This design was run with modified .lib files in place of the original ASAP7 PDK's. Gate delays, capacitances and power were changed (see the excerpt below), so these are not the results of the original ASAP7. The PDK's .lef, .gds and wire RC files are unchanged.

`config.mk`:
```
export PLATFORM = asap7
export DESIGN_NAME = merlin_fifo_arbiter
export DESIGN_NICKNAME = d
export VERILOG_FILES = /design/src/rtl/merlin_fifo_arbiter.sv
export SDC_FILE = /design/constraint.sdc
export NUM_CORES = 1
export LEC_CHECK = 0
export BUFFER_PORTS_ARGS = -buffer_cell BUFx4_ASAP7_75t_R
export CAP_MARGIN = 15
export CORE_ASPECT_RATIO = 0.7
export CORE_MARGIN = 1.2
export CORE_UTILIZATION = 38
export CORNER = TC
export DETAILED_ROUTE_END_ITERATION = 12
export GPL_TIMING_DRIVEN = 0
export PLACE_DENSITY = 0.84
export SLEW_MARGIN = 5
export SYNTH_ARGS = -nofsm -noshare
export SYNTH_HDL_FRONTEND = slang
export SYNTH_SLANG_ARGS = --single-unit
export TC_NLDM_LIB_FILES = /design/modified/asap7sc7p5t_AO_RVT_TT_nldm_211120.lib /design/modified/asap7sc7p5t_INVBUF_RVT_TT_nldm_220122.lib /design/modified/asap7sc7p5t_OA_RVT_TT_nldm_211120.lib /design/modified/asap7sc7p5t_SIMPLE_RVT_TT_nldm_211120.lib /design/modified/asap7sc7p5t_SEQ_RVT_TT_nldm_220123.lib
export TNS_END_PERCENT = 10
```
`constraint.sdc`:
```
# times in ps, capacitances in fF
create_clock -name clk_i -period 220 [get_ports clk_i]
set_input_delay 11 -clock clk_i [delete_from_list [all_inputs] [get_ports clk_i]]
set_output_delay 11 -clock clk_i [all_outputs]
set_load 3 [all_outputs]
```
`src/rtl/merlin_fifo_arbiter.sv`:
```
// merlin_fifo_arbiter: round-robin merge of requester beats into one FIFO, with locked bursts capped at C_BURST_MAX
module merlin_fifo_arbiter #(
    parameter int C_NUM_REQ   = 4,
    parameter int C_WIDTH     = 32,
    parameter int C_BURST_MAX = 4
) (
    input  logic                           clk_i,
    input  logic                           reset_i,
    input  logic                           clk_en_i,
    input  logic                           flush_i,
    input  logic [C_NUM_REQ-1:0]           req_i,
    input  logic [C_NUM_REQ-1:0]           last_i,
    input  logic [C_NUM_REQ*C_WIDTH-1:0]   data_i,
    output logic [C_NUM_REQ-1:0]           ack_o,
    input  logic                           fifo_full_i,
    output logic                           fifo_wr_o,
    output logic [C_WIDTH-1:0]             fifo_din_o,
    output logic [$clog2(C_NUM_REQ)-1:0]   fifo_src_o,
    output logic                           busy_o
);
    localparam int SW = $clog2(C_NUM_REQ);
    localparam int CW = $clog2(C_BURST_MAX) + 1;
    typedef enum logic {IDLE, LOCKED} state_t;
    state_t          state_q, state_d;
    logic [SW-1:0]   rr_ptr_q, rr_ptr_d, owner_q, owner_d, win, sel;
    logic [CW-1:0]   beat_cnt_q, beat_cnt_d;
    logic            found, go, term;
    always_comb begin
        win   = '0;
        found = 1'b0;
        // downward scan so the requester closest to rr_ptr_q wins; pointer wrap relies on power-of-two C_NUM_REQ
        for (int i = C_NUM_REQ - 1; i >= 0; i--)
            if (req_i[rr_ptr_q + SW'(i)]) begin
                win   = rr_ptr_q + SW'(i);
                found = 1'b1;
            end
        sel        = (state_q == LOCKED) ? owner_q : win;
        go         = clk_en_i & ~flush_i & ~reset_i & ~fifo_full_i & ((state_q == LOCKED) ? req_i[owner_q] : found);
        ack_o      = go ? (C_NUM_REQ'(1) << sel) : '0;
        fifo_wr_o  = go;
        fifo_din_o = go ? data_i[sel*C_WIDTH +: C_WIDTH] : '0;
        fifo_src_o = go ? sel : '0;
        busy_o     = (state_q == LOCKED) & ~reset_i;
        term       = last_i[sel] | ((state_q == LOCKED) & ((beat_cnt_q + CW'(1)) == CW'(C_BURST_MAX)));
        state_d    = state_q;
        rr_ptr_d   = rr_ptr_q;
        owner_d    = owner_q;
        beat_cnt_d = beat_cnt_q;
        if (clk_en_i & flush_i) begin
            state_d    = IDLE;
            rr_ptr_d   = '0;
            owner_d    = '0;
            beat_cnt_d = '0;
        end else if (go & term) begin
            state_d    = IDLE;
            rr_ptr_d   = sel + SW'(1);
            beat_cnt_d = '0;
        end else if (go) begin
            state_d    = LOCKED;
            owner_d    = sel;
            beat_cnt_d = beat_cnt_q + CW'(1);
        end
    end
    always_ff @(posedge clk_i) begin
        if (reset_i) begin
            state_q    <= IDLE;
            rr_ptr_q   <= '0;
            owner_q    <= '0;
            beat_cnt_q <= '0;
        end else begin
            state_q    <= state_d;
            rr_ptr_q   <= rr_ptr_d;
            owner_q    <= owner_d;
            beat_cnt_q <= beat_cnt_d;
        end
    end
endmodule

```
`asap7_excerpts/config.mk`:
```
# Some lines of asap7/config.mk
# A value set with ?= is a default, which the design's own settings replace.
export DONT_USE_CELLS          = *x1p*_ASAP7* *xp*_ASAP7*
export DONT_USE_CELLS          += SDF* ICG*
export IO_PLACER_H             ?= M4
export IO_PLACER_V             ?= M5
export MIN_ROUTING_LAYER       ?= M2
export MIN_CLK_ROUTING_LAYER   ?= M4
export MAX_ROUTING_LAYER       ?= M7
```
`asap7_excerpts/tech.lef`:
```
# Some lines of asap7/lef/asap7_tech_1x_201209.lef
LAYER M1
  TYPE ROUTING ;
  DIRECTION VERTICAL ;
  PITCH 0.036 ;
  WIDTH 0.018 ;
END M1
LAYER M2
  TYPE ROUTING ;
  DIRECTION HORIZONTAL ;
  WIDTH 0.018 ;
  PITCH 0.045 0.036 ;
END M2
LAYER M3
  TYPE ROUTING ;
  DIRECTION VERTICAL ;
  PITCH 0.036 ;
  WIDTH 0.018 ;
END M3
LAYER M4
  TYPE ROUTING ;
  DIRECTION HORIZONTAL ;
  PITCH 0.048 ;
  WIDTH 0.024 ;
END M4
LAYER M5
  TYPE ROUTING ;
  DIRECTION VERTICAL ;
  PITCH 0.048 ;
  WIDTH 0.024 ;
END M5
LAYER M6
  TYPE ROUTING ;
  DIRECTION HORIZONTAL ;
  PITCH 0.064 ;
  WIDTH 0.032 ;
END M6
LAYER M7
  TYPE ROUTING ;
  DIRECTION VERTICAL ;
  PITCH 0.064 ;
  WIDTH 0.032 ;
  TYPE ROUTING ;
  DIRECTION VERTICAL ;
END M7
# Some lines of asap7/lef/asap7sc7p5t_28_R_1x_220121a.lef
SITE asap7sc7p5t
  CLASS CORE ;
  SIZE 0.054 BY 0.270 ;
END asap7sc7p5t
```
`asap7_excerpts/setRC.tcl`:
```
# Some lines of asap7/setRC.tcl
# Resistance in kohm and capacitance in fF, per um of wire. Final timing uses extracted values instead.
set_layer_rc -layer M2 -resistance 4.62311E-02 -capacitance 1.84542E-01
set_layer_rc -layer M3 -resistance 3.63251E-02 -capacitance 1.53955E-01
set_layer_rc -layer M4 -resistance 2.03083E-02 -capacitance 1.89434E-01
set_layer_rc -layer M5 -resistance 1.93005E-02 -capacitance 1.71593E-01
set_layer_rc -layer M6 -resistance 1.18619E-02 -capacitance 1.76146E-01
set_layer_rc -layer M7 -resistance 1.25311E-02 -capacitance 1.47030E-01
set_wire_rc -signal -resistance 3.23151E-02 -capacitance 1.73323E-01
set_wire_rc -clock -resistance 5.13971E-02 -capacitance 1.44549E-01
```
`asap7_excerpts/modified/cells.lib`:
```
/* Modified .lib (not the original ASAP7 values) */
/* Excerpt of the modified library that the flow read. It holds, for a selection of cell families,
   the type with the most instances after synthesis of the first run. It also covers part of the
   worst setup path after layout of the first run. Delay tables are given for some arcs of that
   path, cut to the rows and columns near its slews and loads. Of an arc's conditions, only those
   that set its delay on the path are kept. The other tables are samples, cut to their first index
   points. Units and nominal conditions, the same in each file, are given once. Other cells,
   attributes and tables are omitted. */
/* /design/modified/asap7sc7p5t_AO_RVT_TT_nldm_211120.lib (modified) */
library (asap7sc7p5t_AO_RVT_TT_nldm_211120) {
  delay_model : table_lookup;
  capacitive_load_unit (1,ff);
  leakage_power_unit : "1pW";
  time_unit : "1ps";
  voltage_unit : "1V";
  nom_voltage : 0.7;
  lu_table_template (delay_template_7x7_x1) {
    variable_1 : input_net_transition;
    variable_2 : total_output_net_capacitance;
  }
  power_lut_template (power_template_7x7_x1) {
    variable_1 : input_transition_time;
    variable_2 : total_output_net_capacitance;
  }
  cell (AO21x1_ASAP7_75t_R) {
    area : 0.08748;
    leakage_power () {
      value : 48.5332;
    }
    pin (Y) {
      direction : output;
      function : "(A1 * A2) + (B)";
      max_capacitance : 46.08;
      timing () {
        related_pin : "B";
        timing_sense : positive_unate;
        timing_type : combinational;
        when : "(!A1 * A2)";
        cell_fall (delay_template_7x7_x1) {
          index_1 ("5, 10");
          index_2 ("0.72, 1.44");
          values ( \
            "16.8561, 19.3276", \
            "17.8673, 20.339" \
          );
        }
      }
      internal_power () {
        related_pin : "B";
        when : "(!A1 * !A2)";
        rise_power (power_template_7x7_x1) {
          index_1 ("5, 10, 20");
          index_2 ("0.72, 1.44");
          values ( \
            "0.123308, 0.128254", \
            "0.118233, 0.122899", \
            "0.11326, 0.117193" \
          );
        }
      }
    }
    pin (A1) {
      direction : input;
      capacitance : 0.505983;
    }
    pin (A2) {
      direction : input;
      capacitance : 0.518718;
    }
    pin (B) {
      direction : input;
      capacitance : 0.519371;
    }
  }
  cell (AO22x2_ASAP7_75t_R) {
    area : 0.1458;
    pin (Y) {
      direction : output;
      function : "(A1 * A2) + (B1 * B2)";
      max_capacitance : 92.16;
      timing () {
        related_pin : "B1";
        timing_sense : positive_unate;
        timing_type : combinational;
        when : "(!A1 * A2 * B2)";
        cell_fall (delay_template_7x7_x1) {
          index_1 ("5, 10");
          index_2 ("1.44, 2.88");
          values ( \
            "21.1208, 23.9797", \
            "22.3732, 25.2091" \
          );
        }
      }
    }
    pin (A1) {
      direction : input;
      capacitance : 0.464277;
    }
    pin (A2) {
      direction : input;
      capacitance : 0.508397;
    }
    pin (B1) {
      direction : input;
      capacitance : 0.496959;
    }
    pin (B2) {
      direction : input;
      capacitance : 0.532251;
    }
  }
}
/* /design/modified/asap7sc7p5t_INVBUF_RVT_TT_nldm_220122.lib (modified) */
library (asap7sc7p5t_INVBUF_RVT_TT_nldm_211120) {
  lu_table_template (delay_template_7x7_x1) {
    variable_1 : input_net_transition;
    variable_2 : total_output_net_capacitance;
  }
  cell (BUFx2_ASAP7_75t_R) {
    area : 0.0729;
    leakage_power () {
      value : 77.7628;
    }
    pin (Y) {
      direction : output;
      function : "A";
      max_capacitance : 92.16;
    }
    pin (A) {
      direction : input;
      capacitance : 0.539622;
    }
  }
  cell (BUFx6f_ASAP7_75t_R) {
    area : 0.1458;
    pin (Y) {
      direction : output;
      function : "A";
      max_capacitance : 184.32;
      timing () {
        related_pin : "A";
        timing_sense : positive_unate;
        timing_type : combinational;
        cell_fall (delay_template_7x7_x1) {
          index_1 ("5, 10, 20, 40, 80, 160");
          index_2 ("2.88, 5.76, 11.52");
          values ( \
            "15.6972, 17.9233, 21.6455", \
            "17.5089, 19.7368, 23.4666", \
            "21.0478, 23.2441, 26.9742", \
            "27.001, 29.3063, 33.166", \
            "35.2227, 37.7322, 41.753", \
            "46.3507, 49.1596, 53.5559" \
          );
        }
      }
    }
    pin (A) {
      direction : input;
      capacitance : 1.2149;
    }
  }
  cell (INVx1_ASAP7_75t_R) {
    area : 0.04374;
    leakage_power () {
      value : 31.2069;
    }
    pin (Y) {
      direction : output;
      function : "!A";
      max_capacitance : 46.08;
      timing () {
        related_pin : "A";
        timing_sense : negative_unate;
        timing_type : combinational;
        cell_rise (delay_template_7x7_x1) {
          index_1 ("5, 10");
          index_2 ("0.72, 1.44, 2.88");
          values ( \
            "5.59479, 7.97141, 12.6162", \
            "7.04648, 9.40888, 14.0234" \
          );
        }
      }
    }
    pin (A) {
      direction : input;
      capacitance : 0.564134;
    }
  }
}
/* /design/modified/asap7sc7p5t_OA_RVT_TT_nldm_211120.lib (modified) */
library (asap7sc7p5t_OA_RVT_TT_nldm_211120) {
  lu_table_template (delay_template_7x7_x1) {
    variable_1 : input_net_transition;
    variable_2 : total_output_net_capacitance;
  }
  cell (OA211x2_ASAP7_75t_R) {
    area : 0.11664;
    leakage_power () {
      value : 104.574;
    }
    pin (Y) {
      direction : output;
      function : "(A1 * B * C) + (A2 * B * C)";
      max_capacitance : 92.16;
      timing () {
        related_pin : "A1";
        timing_sense : positive_unate;
        timing_type : combinational;
        cell_rise (delay_template_7x7_x1) {
          index_1 ("5, 10");
          index_2 ("1.44, 2.88");
          values ( \
            "18.4949, 21.4383", \
            "19.4855, 22.4326" \
          );
        }
      }
    }
    pin (A1) {
      direction : input;
      capacitance : 0.449045;
    }
    pin (A2) {
      direction : input;
      capacitance : 0.475555;
    }
    pin (B) {
      direction : input;
      capacitance : 0.362307;
    }
    pin (C) {
      direction : input;
      capacitance : 0.372098;
    }
  }
}
/* /design/modified/asap7sc7p5t_SIMPLE_RVT_TT_nldm_211120.lib (modified) */
library (asap7sc7p5t_SIMPLE_RVT_TT_nldm_211120) {
  lu_table_template (delay_template_7x7_x1) {
    variable_1 : input_net_transition;
    variable_2 : total_output_net_capacitance;
  }
  power_lut_template (power_template_7x7_x1) {
    variable_1 : input_transition_time;
    variable_2 : total_output_net_capacitance;
  }
  cell (AND2x2_ASAP7_75t_R) {
    area : 0.08748;
    leakage_power () {
      value : 61.4123;
    }
    pin (Y) {
      direction : output;
      function : "(A * B)";
      max_capacitance : 92.16;
      timing () {
        related_pin : "B";
        timing_sense : positive_unate;
        timing_type : combinational;
        cell_fall (delay_template_7x7_x1) {
          index_1 ("5, 10, 20");
          index_2 ("1.44, 2.88, 5.76");
          values ( \
            "11.9748, 13.9243, 17.262", \
            "13.0397, 15, 18.3358", \
            "15.3547, 17.3023, 20.6473" \
          );
        }
      }
      internal_power () {
        related_pin : "B";
        rise_power (power_template_7x7_x1) {
          index_1 ("5, 10");
          index_2 ("1.44, 2.88, 5.76");
          values ( \
            "0.225875, 0.236101, 0.246572", \
            "0.221512, 0.231626, 0.242337" \
          );
        }
      }
    }
    pin (A) {
      direction : input;
      capacitance : 0.497826;
    }
    pin (B) {
      direction : input;
      capacitance : 0.542112;
    }
  }
  cell (NAND2x1_ASAP7_75t_R) {
    area : 0.08748;
    leakage_power () {
      value : 36.4942;
    }
    pin (Y) {
      direction : output;
      function : "(!A) + (!B)";
      max_capacitance : 46.08;
      timing () {
        related_pin : "A";
        timing_sense : negative_unate;
        timing_type : combinational;
        cell_rise (delay_template_7x7_x1) {
          index_1 ("5, 10");
          index_2 ("0.72, 1.44");
          values ( \
            "10.0658, 12.9411", \
            "11.7297, 14.6994" \
          );
        }
      }
    }
    pin (A) {
      direction : input;
      capacitance : 1.13871;
    }
    pin (B) {
      direction : input;
      capacitance : 1.13888;
    }
  }
  cell (NOR2x1_ASAP7_75t_R) {
    area : 0.08748;
    leakage_power () {
      value : 35.287;
    }
    pin (Y) {
      direction : output;
      function : "(!A * !B)";
      max_capacitance : 46.08;
    }
    pin (A) {
      direction : input;
      capacitance : 1.23167;
    }
    pin (B) {
      direction : input;
      capacitance : 1.25113;
    }
  }
  cell (NOR2x2_ASAP7_75t_R) {
    area : 0.1458;
    pin (Y) {
      direction : output;
      function : "(!A * !B)";
      max_capacitance : 92.16;
      timing () {
        related_pin : "B";
        timing_sense : negative_unate;
        timing_type : combinational;
        cell_fall (delay_template_7x7_x1) {
          index_1 ("10, 20, 40");
          index_2 ("5.76, 11.52");
          values ( \
            "15.1804, 23.9028", \
            "18.4153, 27.0831", \
            "24.2354, 33.6789" \
          );
        }
      }
    }
    pin (A) {
      direction : input;
      capacitance : 2.37487;
    }
    pin (B) {
      direction : input;
      capacitance : 2.52252;
    }
  }
  cell (OR3x1_ASAP7_75t_R) {
    area : 0.08748;
    leakage_power () {
      value : 49.3933;
    }
    pin (Y) {
      direction : output;
      function : "(A) + (B) + (C)";
      max_capacitance : 46.08;
      timing () {
        related_pin : "A";
        timing_sense : positive_unate;
        timing_type : combinational;
        cell_rise (delay_template_7x7_x1) {
          index_1 ("5, 10");
          index_2 ("0.72, 1.44");
          values ( \
            "9.31329, 11.4555", \
            "10.4863, 12.6244" \
          );
        }
      }
    }
    pin (A) {
      direction : input;
      capacitance : 0.632915;
    }
    pin (B) {
      direction : input;
      capacitance : 0.591776;
    }
    pin (C) {
      direction : input;
      capacitance : 0.592082;
    }
  }
  cell (XNOR2x2_ASAP7_75t_R) {
    area : 0.16038;
    leakage_power () {
      value : 153.749;
    }
    pin (Y) {
      direction : output;
      function : "(A * B) + (!A * !B)";
      max_capacitance : 92.16;
      timing () {
        related_pin : "A";
        timing_sense : positive_unate;
        timing_type : combinational;
        when : "B";
        cell_rise (delay_template_7x7_x1) {
          index_1 ("5, 10");
          index_2 ("1.44, 2.88, 5.76");
          values ( \
            "13.6299, 15.9301, 19.8804", \
            "14.3485, 16.6485, 20.5995" \
          );
        }
      }
    }
    pin (A) {
      direction : input;
      capacitance : 0.953202;
    }
    pin (B) {
      direction : input;
      capacitance : 0.921541;
    }
  }
}
/* /design/modified/asap7sc7p5t_SEQ_RVT_TT_nldm_220123.lib (modified) */
library (asap7sc7p5t_SEQ_RVT_TT_nldm_220123) {
  lu_table_template (delay_template_7x7) {
    variable_1 : input_net_transition;
    variable_2 : total_output_net_capacitance;
  }
  power_lut_template (passive_power_template_7x1) {
    variable_1 : input_transition_time;
  }
  cell (DFFHQNx1_ASAP7_75t_R) {
    area : 0.2916;
    leakage_power () {
      value : 170.005;
    }
    pin (QN) {
      direction : output;
      function : "IQN";
      max_capacitance : 46.08;
      timing () {
        related_pin : "CLK";
        timing_sense : non_unate;
        timing_type : rising_edge;
        cell_rise (delay_template_7x7) {
          index_1 ("10, 20");
          index_2 ("2.88, 5.76");
          values ( \
            "50.9851, 62.0289", \
            "53.6899, 64.7346" \
          );
        }
      }
    }
    pin (CLK) {
      direction : input;
      capacitance : 0.512715;
      internal_power () {
        when : "(!D * !QN)";
        fall_power (passive_power_template_7x1) {
          index_1 ("5, 10");
          values ( \
            "0.608267, 0.604629" \
          );
        }
      }
    }
    pin (D) {
      direction : input;
      capacitance : 0.603528;
    }
    ff (IQN,IQNN) {
      clocked_on : "CLK";
      next_state : "!D";
    }
  }
}
```
(results with the modified .lib)
After elaboration in Yosys (flattened, before gate mapping)
Cells that the tools add are included.

word-level totals
  logic and storage cells = 59
  output and inout port bits = 40
  input port bits = 141
  flip-flop bits (word level) = 8

cells by class
  $add $sub $neg = 5
  magnitude comparators = 6
  bitwise operators = 13
  eq/ne operators = 1
  muxes and demuxes = 25
  reductions and logical operators = 3
  shifts and indexed selects = 2

operator list
  cell                 count
  $shiftx 128x8->32    1
  $mux 32              1
  $lt 2x3->1 const B   6
  $bmux 1 s2           6
  $mux 2               6
  $mux 1               11
  $and 1x1->1          8
  $add 2x1->2 const B  2
  $add 2x2->2 const B  2
  $mux 4               1
  $not 1->1            4
  $shl 1x2->4 const A  1
  $add 3x1->3 const B  1
  $eq 3x3->1 const B   1
  $reduce_or 3->1      1
  $reduce_and 2->1     1
  $reduce_or 2->1      1
  $or 1x1->1           1

Depth between registers and ports, before layout
Gate-level depths: netlist of the first run.

  depth after elaboration = 14
  depth in mapped cells = 9

Worst setup path before layout of the first run
Ideal clock, no wire load.

  path type = flip-flop to output port
  from = register rr_ptr_q[1]
  to = output port fifo_din_o[0]
  path buffers = 1
  arrival = 239.3 ps
  stages on the path, launching flop included = 10
  setup slack = -30.3 ps
  cells stage by stage = DFFHQNx1 > NOR2x1 > AO21x1 > AOI221x1 > NOR2x2 > BUFx3 > AND2x2 > AO21x1 > AO22x1 > AO22x2

on the way
  cells in the longest elaborated chain, start to end = 10
  elaborated cells on any way between the ends = 24

ends and longest elaborated chain
  what                                                     line    text
  from (decl)                                              25      logic [SW-1:0] rr_ptr_q, rr_ptr_d, owner_q, owner_d, win, sel;
  from (signal assigned)                                   72      rr_ptr_q <= rr_ptr_d;
  $add 2x2->2                                              33, 34
  $bmux 1 s2                                               33      if (req_i[rr_ptr_q + SW'(i)]) begin
  $mux 1 (not written as such)                             33
  $mux 2 / $mux 1 (equally long branches) (4 in series)    33
  $mux 2 / $mux 1 (equally long branches)                  37, 38
  $shiftx 128x8->32 / $and 1x1->1 (equally long branches)  41, 38
  $mux 32 *                                                41      fifo_din_o = go ? data_i[sel*C_WIDTH +: C_WIDTH] : '0;
  to (decl)                                                17      output logic [C_WIDTH-1:0] fifo_din_o,

Every way passes the cells marked *; elsewhere a longest branch is shown, timed or not. The select of a mux whose other input is x is not followed.

Worst setup path after layout of the first run
  from = register rr_ptr_q[0]
  to = output port fifo_din_o[1]

The elaborated chain is that of the path after synthesis.

The excerpt's cells in the synthesized netlist of the first run
cells by type
  cell                           count  area of all instances (sq um)
  AO21x1                         41     3.587
  AND2x2                         40     3.499
  AO22x2                         31     4.520
  INVx1                          12     0.525
  BUFx2                          9      0.656
  DFFHQNx1                       8      2.333
  NOR2x1                         6      0.525
  OA211x2                        5      0.583
  OR3x1                          5      0.437
  BUFx6f                         3      0.437
  NAND2x1                        3      0.262
  NOR2x2                         2      0.292
  XNOR2x2                        1      0.160
  types not in the excerpt (19)  83     10.293
  all cells                      249    28.110

Slew, load and delay along the final worst setup path of the first run
Extracted parasitics: loads include the wires, and delays are computed at the effective capacitance, not at the whole load.

start of the path
  path type = flip-flop to output port
  launch clock arrival = 37.6 ps

arcs
  cell      arc      edge in and out  input wire delay (ps)  slew at the input (ps)  fanout  load (fF)  cell delay (ps)  output arrival (ps)
  DFFHQNx1  CLK->QN  rise->rise       0.0                    15.8                    4       4.31       57.8             95.4
  NOR2x1    A->Y     rise->fall       0.6                    42.2                    1       0.61       16.4             112.4
  AO21x1    A2->Y    fall->fall       0.1                    15.6                    1       0.84       18.2             130.7
  AOI221x1  A2->Y    fall->rise       0.1                    8.6                     2       1.35       15.5             146.3
  BUFx3     A->Y     rise->rise       0.1                    22.7                    2       3.33       23.8             170.2
  NOR2x2    B->Y     rise->fall       0.3                    14.4                    8       10.53      22.6             193.1
  BUFx6f    A->Y     fall->fall       2.4                    46.3                    5       3.85       29.0             224.6
  AND2x2    B->Y     fall->fall       0.3                    10.5                    1       1.22       12.8             237.6
  AO21x1    B->Y     fall->fall       0.1                    5.9                     1       0.80       17.3             255.1
  AO22x1    B2->Y    fall->fall       0.1                    8.4                     1       0.64       19.9             275.0
  AO22x2    B1->Y    fall->fall       0.0                    8.6                     1       1.54       22.1             297.2
  BUFx6f    A->Y     fall->fall       0.2                    9.8                     1       3.20       17.6             315.0

at the end point
  arrival = 315.3 ps
  data required time = 209.0 ps
  setup slack = -106.3 ps

(results with the modified .lib)
==> results of run 1 <==
-- flip-flops by register name, summed over array words and instances, names as in the netlist --
register,cells
beat_cnt_q,3
owner_q,2
rr_ptr_q,2
state_q,1
-- power breakdown --
group	total, µW	switching (µW)	internal (µW)
sequential	48.9	1.34	47.6
combinational	235	80.0	155
clock	28.6	16.1	12.6
total	312	97.4	215
-- worst min path at each step --
stage | startpoint | to | slack (ps) | cells past startpoint
2_1_floorplan | reset_i | busy_o | 34 | 1
3_3_place_gp | beat_cnt_q[0]$_SDFFE_PP0P_ | beat_cnt_q[0]$_SDFFE_PP0P_ | 56 | 2
3_5_place_dp | owner_q[1]$_SDFFE_PP0P_ | owner_q[1]$_SDFFE_PP0P_ | 56 | 1
4_1_cts | flush_i | rr_ptr_q[1]$_SDFFE_PP0P_ | 20 | 4
5_1_grt | reset_i | rr_ptr_q[1]$_SDFFE_PP0P_ | 20 | 4
6_report | reset_i | rr_ptr_q[1]$_SDFFE_PP0P_ | 20 | 4
-- layout by cell type, fill, tap and decap left out, types with 8 or more instances in the layout --
cell type,netlist,layout
AND3x1,9,8
BUFx3,8,11
AO22x2,31,32
AO21x1,41,41
BUFx2,9,8
AO22x1,33,32
BUFx4,0,144
BUFx6f,3,51
AND2x2,40,36
INVx1,12,12
-- kinds of logic (layout without fill, tap and decap cells) --
| logic type | count (synthesis) | count (layout) |
|---|---|---|
| DFF | 8 | 8 |
| buffers and inverters | 37 | 237 |
| AOI/OAI and AO/OA | 123 | 123 |
| xor gates and xnor gates | 1 | 1 |
| and+or+nand+nor | 80 | 81 |
-- per-layer routing --
metal | GRT usage [%] | vias up
M7 | 0 | -
M4 | 7.74 | 71
M5 | 4.40 | 0
M3 | 21.2 | 337
M2 | 24.6 | 1754
M1 | - | 1351
M6 | 0 | 0
-- worst register-to-register path: stages (launching register included) --
cell and delay, ps:
DFFHQNx2 62, NOR2x1 14, AO21x1 17, AOI221x1 17
BUFx3 26, BUFx3 20, NOR2x1 18, BUFx3 24
AND3x2 22, NOR3x2 24, OA211x2 33, AO21x1 18
-- through the flow --
step | hold slack (ps) | total power (µW) | worst slack [ps] | util [%] | setup TNS (ps)
2_1_floorplan | 34.3 | 174 | -27.8 | - | -972
3_3_place_gp | 55.5 | 253 | -68.7 | 67.3 | -2516
3_5_place_dp | 56.4 | 255 | -70.7 | 67.3 | -2569
4_1_cts | 19.9 | 310 | -102 | 74.3 | -4173
5_1_grt | 19.8 | 322 | -116 | 74.4 | -4770
6_report | 20.1 | 312 | -106 | 74.4 | -4314
-- timing repair --
item	4_1_cts	5_1_grt
pin swaps	15	6
resized for setup	112	3
cloned	5	0
setup endpoints to repair	47	47
setup buffers	13	0
-- layout make-up --
| class | instances | area share [%] |
|---|---|---|
| Multi-Input combinational cell | 205 | 43.8 |
| Timing Repair Buffer | 197 | 41.2 |
| Buffer | 23 | 6.15 |
| Sequential cell | 8 | 4.40 |
| Tap cell | 52 | 2.84 |
| Inverter | 14 | 1.20 |
| Clock buffer | 3 | 0.410 |
==> results.md, run 1 <==
- Final GP Congestion: 0.570
- Top Ports: 181
- Reg area: roughly 2.3 µm²
- Die Area: approximately 120 µm²
- Crit-path slowest cell: DFFHQNx1
- Pin count of the biggest net entering global routing: 11
- Critical path endpoint category: output port
- Num rows: 26
- WL final: 1.22 mm
- HP Class: in -> reg
- DRT M2 WL: 425 µm
- First-pass GRT wire length: between 1.5 and 2 mm
- TritonCTS clock tree: done
- Initial DRC Count: 56
- Capture point of the worst path: fifo_din_o[1]
- XOR/XNOR Fraction of Synth Area: 0.571%
- Via Count: 3513
- Worst-path fanout max: 8
- CTS sink cnt: 8
- Reg2Reg Depth: 11
- Final Critical Period: 326 ps
- Synthesized area per cell: 0.113 µm²
- Asr flop ratio synth: 0%
- Die height: 9.60 µm
- Max-cap viol count: 0
- Max layer used: M5
- Placed cell area: between 40 and 50 µm²
- Area Overhead vs Synth: 89.6%
- Worst path bufs/invs: 3
- Synth top area share: ~16%
- Leak pwr: 0.0341 µW
- Main combinational cell family by area after synthesis: compound AO/OA/AOI/OAI gates
- Worst Setup Start Kind: register
- Hold buffer count at CTS: 0
- Vias in the first global route: 3435
- RSZ-0062 raised after global routing: yes
- TritonRoute pass-1 iters: 4
- Max Clock Freq: 3.06 GHz
- Setup crit start: rr_ptr_q[0]$_SDFFE_PP0P_
- Layout Cells excl Fill: 502
- Nets: 593
- Port Buf Inserts: 180
- Core area: 71.6 µm²
- CP top delay family: compound AO/OA/AOI/OAI gates
- Most common cell in the netlist: AO21x1
- CP Data Required Time: about 210 ps
- Routed Antenna Nets: 0
- Status: complete, but fails checks
- Post-DR vias/cell: 7.00
- Launching point of the worst reg2reg path: rr_ptr_q[1]$_SDFFE_PP0P_
- CP arrival: about 320 ps
- Max Slew Vio Count: 0
- R2R setup slack: -80 ps
- Adder-Cell Fraction of Synth Area: 0%
- Layout Skew: 2.63 ps
- Worst-Margin Slew: approximately 53 ps
- Simple-Gate Fraction of Synth Area: between 20 and 30%
- Distinct cells, synth: 32
- Final instance area: 53.3 µm²
- Final WS setup: -106 ps
- DR WL/cell: 2.42 µm
- Failing checks: setup timing
- Compound-Gate Fraction of Synth Area: 53.8%
- # placed instances: slightly below 500
- GR Overflow Total: 0
- CP peak stage delay: about 58 ps
- HPWL after DPL: around 960 µm
- H-tree depth: 1
- Area of the multi-input gates: about 23 µm²
- Post-synthesis sequential area ratio: 8.30%
- N_diodes: 0
- Commonest cells in the synthesized netlist: AO21x1, AND2x2, AO22x1
- Die width: 12.7 µm
- M3 WL: 501 µm
- Headroom to the max-slew limit: 83.5%
- Final setup vio count: 47
- Top cells by area, synth: AO22x2, AO22x1, AO21x1
- Yosys reg bits: 8
- Gr usage total: 11.8%
- Ys Warns: 1
- CP Class: reg -> out
- Worst path cell trace: NOR2x1, AO21x1, AOI221x1, BUFx3, NOR2x2, BUFx6f, AND2x2, AO21x1, AO22x1, AO22x2, BUFx6f
- Pwr per Cell Area: 5860 nW/µm²
- Top FF cell, synth: DFFHQNx1
- Mapped Nets: 390
- Max Root-Sink Buffers: 2
- Worst-path clk slew: 17 ps
- Fillers: 350
- Area leader, netlist: AO22x2
- Synthesized area: 28.1 µm²
- Num CTS Buffers: 3
- Drt drc: 0
- Worst reg2reg endpoint: beat_cnt_q[2]$_SDFFE_PP0P_
- Hold Vio Cnt, Final: 0
- Final period util: 148%
- CP Depth: 11
- Worst skew pair latency: 39 ps
- Share of cells above drive strength 1: between 70 and 80%
- M4 wire len: approximately 210 µm
- Starting Density: 39.2%
- CTS root buf: BUFx2
- Post-synthesis instance total: 249
- Worst VDD drop: about 2.3 mV
Power figures use the tool's default switching activity.
==> run 2, diff against run 1 <==
--- a/config.mk
+++ b/config.mk
@@ -6,11 +6,12 @@
 export NUM_CORES = 1
 export LEC_CHECK = 0
 export BUFFER_PORTS_ARGS = -buffer_cell BUFx4_ASAP7_75t_R
-export CAP_MARGIN = 15
+export CAP_MARGIN = 20
 export CORE_ASPECT_RATIO = 0.7
 export CORE_MARGIN = 1.2
 export CORE_UTILIZATION = 38
 export CORNER = TC
+export CTS_BUF_LIST = BUFx4_ASAP7_75t_R
 export DETAILED_ROUTE_END_ITERATION = 12
 export GPL_TIMING_DRIVEN = 0
 export PLACE_DENSITY = 0.84
(results with the modified .lib)
==> run 2 against run 1 <==
  * The run still ends with setup timing unresolved
  * Count of clock-buffer cells in the layout stayed put
  * Global-route usage hardly changed
  * First-iteration DRC count is 8.9% higher
  * Total power up 3.1%
  * Sequential power hardly changed
  * Clock skew shrank 1.2 ps
==> results.md, run 2 (same netlist as run 1, synthesis figures left out) <==
- Sequential Power Share: 15.2% (-0.5 points)
- Starting Density: 39.2% (unchanged)
- Hold-critical path depth: 4 (unchanged)
- Worst reg2reg endpoint: beat_cnt_q[2]$_SDFFE_PP0P_
- Crit-path slowest cell: DFFHQNx1
- Switching power total: 97.3 µW (-0.11%)
- Routed Antenna Nets: 0 (unchanged)
- Via Count: 3504 (-0.26%)
- Final GP Congestion: 0.570 (unchanged)
- Layout Skew: 1.46 ps (-1.16 ps)
- Worst-path clk slew: 14 ps (-4 ps)
- DR WL/cell: 2.41 µm (-0.49%)
- Hold Vio Cnt, Final: 0 (unchanged)
- Switching Share: 30.2% (-0.98 points)
- Int Pwr: 225 µW (+4.6%)
- Gr usage total: 11.8% (-0.035 points)
- HPWL after DPL: 959 µm (unchanged)
- Worst VDD drop: 2.50 mV (+10%)
- Area of the multi-input gates: 23.3 µm² (about the same)
- Final setup vio count: 47 (unchanged)
- Headroom to the max-slew limit: 83.4% (about the same)
- Final Critical Period: 335 ps (+8.46 ps)
- Nets: 593 (unchanged)
- Area Overhead vs Synth: 89.9%
- CTS sink cnt: 8 (unchanged)
- Pwr per Cell Area: 6040 nW/µm² (+3.0%)
- Num CTS Buffers: 3 (unchanged)
- Leak pwr: 0.0341 µW (+0.12%)
- Worst Setup Start Kind: register
- Max FFs per register: 3 (unchanged)
- Reg area: 2.35 µm² (unchanged)
- Final period util: 152% (+3.8 points)
- Post-place setup slack: -70.7 ps (unchanged)
- N_diodes: 0 (unchanged)
- Top Ports: 181 (unchanged)
- Most common cell after layout, fill and taps aside: BUFx4
- Port Buf Inserts: 180 (unchanged)
- Drt drc: 0 (unchanged)
- Max-cap viol count: 0 (unchanged)
- Launching point of the worst reg2reg path: rr_ptr_q[1]$_SDFFE_PP0P_
- CP peak stage delay: 57 ps (about the same)
- TritonCTS clock tree: done
- H-tree depth: 1 (unchanged)
- Layout Cells excl Fill: 502 (unchanged)
- Critical path endpoint category: output port
- Initial DRC Count: 61 (+8.9%)
- RSZ-0062 raised after global routing: yes
- Num rows: 26 (unchanged)
- Logic pwr share: 72.9% (-2.3 points)
- # placed instances: 481 (unchanged)
- Failing checks: setup timing
- Worst skew pair latency: 46 ps (+8 ps)
- GR Overflow Total: 0 (unchanged)
- First-pass GRT wire length: 1.82 mm (-0.11%)
- R2R setup slack: -77 ps (+2 ps)
- Max Slew Vio Count: 0 (unchanged)
- Final WS setup: -115 ps (-8.46 ps)
- Worst-Margin Slew: 53.1 ps (+0.244 ps)
- Hold Path End: rr_ptr_q[1]$_SDFFE_PP0P_
- WL final: 1.21 mm (-0.49%)
- TritonRoute pass-1 iters: 4 (unchanged)
- Worst-path fanout max: 8 (unchanged)
- Status: complete, but fails checks
- Reg2Reg Depth: 11 (unchanged)
- CTS root buf: BUFx4
- Max Root-Sink Buffers: 2 (unchanged)
- CP arrival: 324 ps (+8 ps)
- Share of cells above drive strength 1: 70.0% (-0.22 points)
- Core area: 71.6 µm² (unchanged)
- Die width: 12.7 µm (unchanged)
- CP Data Required Time: 209 ps (about the same)
- Hold buffer count at CTS: 0 (unchanged)
- Register bank with the most flops: beat_cnt_q
- Pin count of the biggest net entering global routing: 11 (unchanged)
- CP Class: reg -> out
- Die Area: 122 µm² (unchanged)
- Worst path cell trace: NOR2x1, AO21x1, AOI221x1, BUFx3, NOR2x2, BUFx6f, AND2x4, AO21x1, AO22x1, AO22x2, BUFx6f
- Most frequent cells in the layout: BUFx4, BUFx6f, AO21x1
- HP Class: in -> reg
- Vias in the first global route: 3448 (+0.38%)
- Post-DR vias/cell: 6.98 (-0.26%)
- Die height: 9.60 µm (unchanged)
- Max Clock Freq: 2.99 GHz (-2.5%)
- Hold path startpoint: reset_i
- Fillers: 345 (-1.4%)
- Largest regs: beat_cnt_q: 3 flops, owner_q: 2 flops, rr_ptr_q: 2 flops
- Clock power share: 11.9% (+2.7 points)
-- run 2: changes by cell type in the layout (fill, tap and decap cells not counted) --
| cell | delta |
|---|---|
| AO22x2 | -1 |
| BUFx4 | +3 |
| AO22x1 | +1 |
| BUFx2 | -3 |
-- run 2: worst max path at each step --
stage	from	endpoint	slack (ps)	depth (start not counted)
after floorplan	rr_ptr_q[1]$_SDFFE_PP0P_	fifo_din_o[0]	-28	9
final	rr_ptr_q[0]$_SDFFE_PP0P_	fifo_din_o[1]	-115	11
after global routing	rr_ptr_q[0]$_SDFFE_PP0P_	fifo_din_o[1]	-123	11
after global placement	rr_ptr_q[1]$_SDFFE_PP0P_	fifo_din_o[29]	-69	9
after detailed placement	rr_ptr_q[1]$_SDFFE_PP0P_	fifo_din_o[27]	-71	9
after CTS	rr_ptr_q[1]$_SDFFE_PP0P_	fifo_din_o[4]	-109	11
-- run 2: metrics by stage --
stage | TNS [ps] | utilization, % | area, µm² | power [µW] | hold WS [ps]
finish | -4612 | 74.5 | 53.4 | 322 | 13.8
CTS | -4433 | 74.3 | 53.2 | 319 | 13.5
global placement | -2516 | 67.3 | 48.2 | 253 | 55.5
detailed placement | -2569 | 67.3 | 48.2 | 255 | 56.4
global route | -5032 | 74.5 | 53.4 | 333 | 13.5
floorplan | -972 | - | 28.3 | 174 | 34.3
-- run 2: per-layer routing --
| layer | global-route usage [%] | wire length (µm) | vias up |
|---|---|---|---|
| M4 | 7.68 | 204 | 71 |
| M7 | 0 | 0 | - |
| M2 | 24.8 | 434 | 1749 |
| M5 | 4.40 | 76 | 0 |
| M6 | 0 | 0 | 0 |
| M1 | - | - | 1351 |
| M3 | 21.0 | 493 | 333 |
-- run 2: worst max-delay path, delay by kind of cell (launching register included) --
kind	cells	cell delay [ps]
and+or+nand+nor	3	51
buffers and inverters	3	71
DFF	1	57
AOI/OAI and AO/OA	5	95
-- run 2: power groups by stage --
stage               clock, µW  combinational [µW]  sequential, µW
CTS                      38.2                 232            49.0
detailed placement          0                 205            50.4
finish                   38.2                 235            49.1
floorplan                   0                 123            50.2
global route             40.6                 243            49.1
global placement            0                 202            50.4
-- run 2: area by class of cell --
cell class	instances	share of cell area [%]
Timing Repair Buffer	197	41.1
Buffer	23	6.15
Inverter	14	1.20
Multi-Input combinational cell	205	43.7
Tap cell	52	2.84
Sequential cell	8	4.40
Clock buffer	3	0.574
-- run 2: timing repair --
| action | in CTS | in global routing |
|---|---|---|
| pin swaps | 13 | 8 |
| setup buffers | 13 | 0 |
| setup endpoints to repair | 47 | 47 |
| cloned | 5 | 0 |
| gates resized for setup | 111 | 3 |
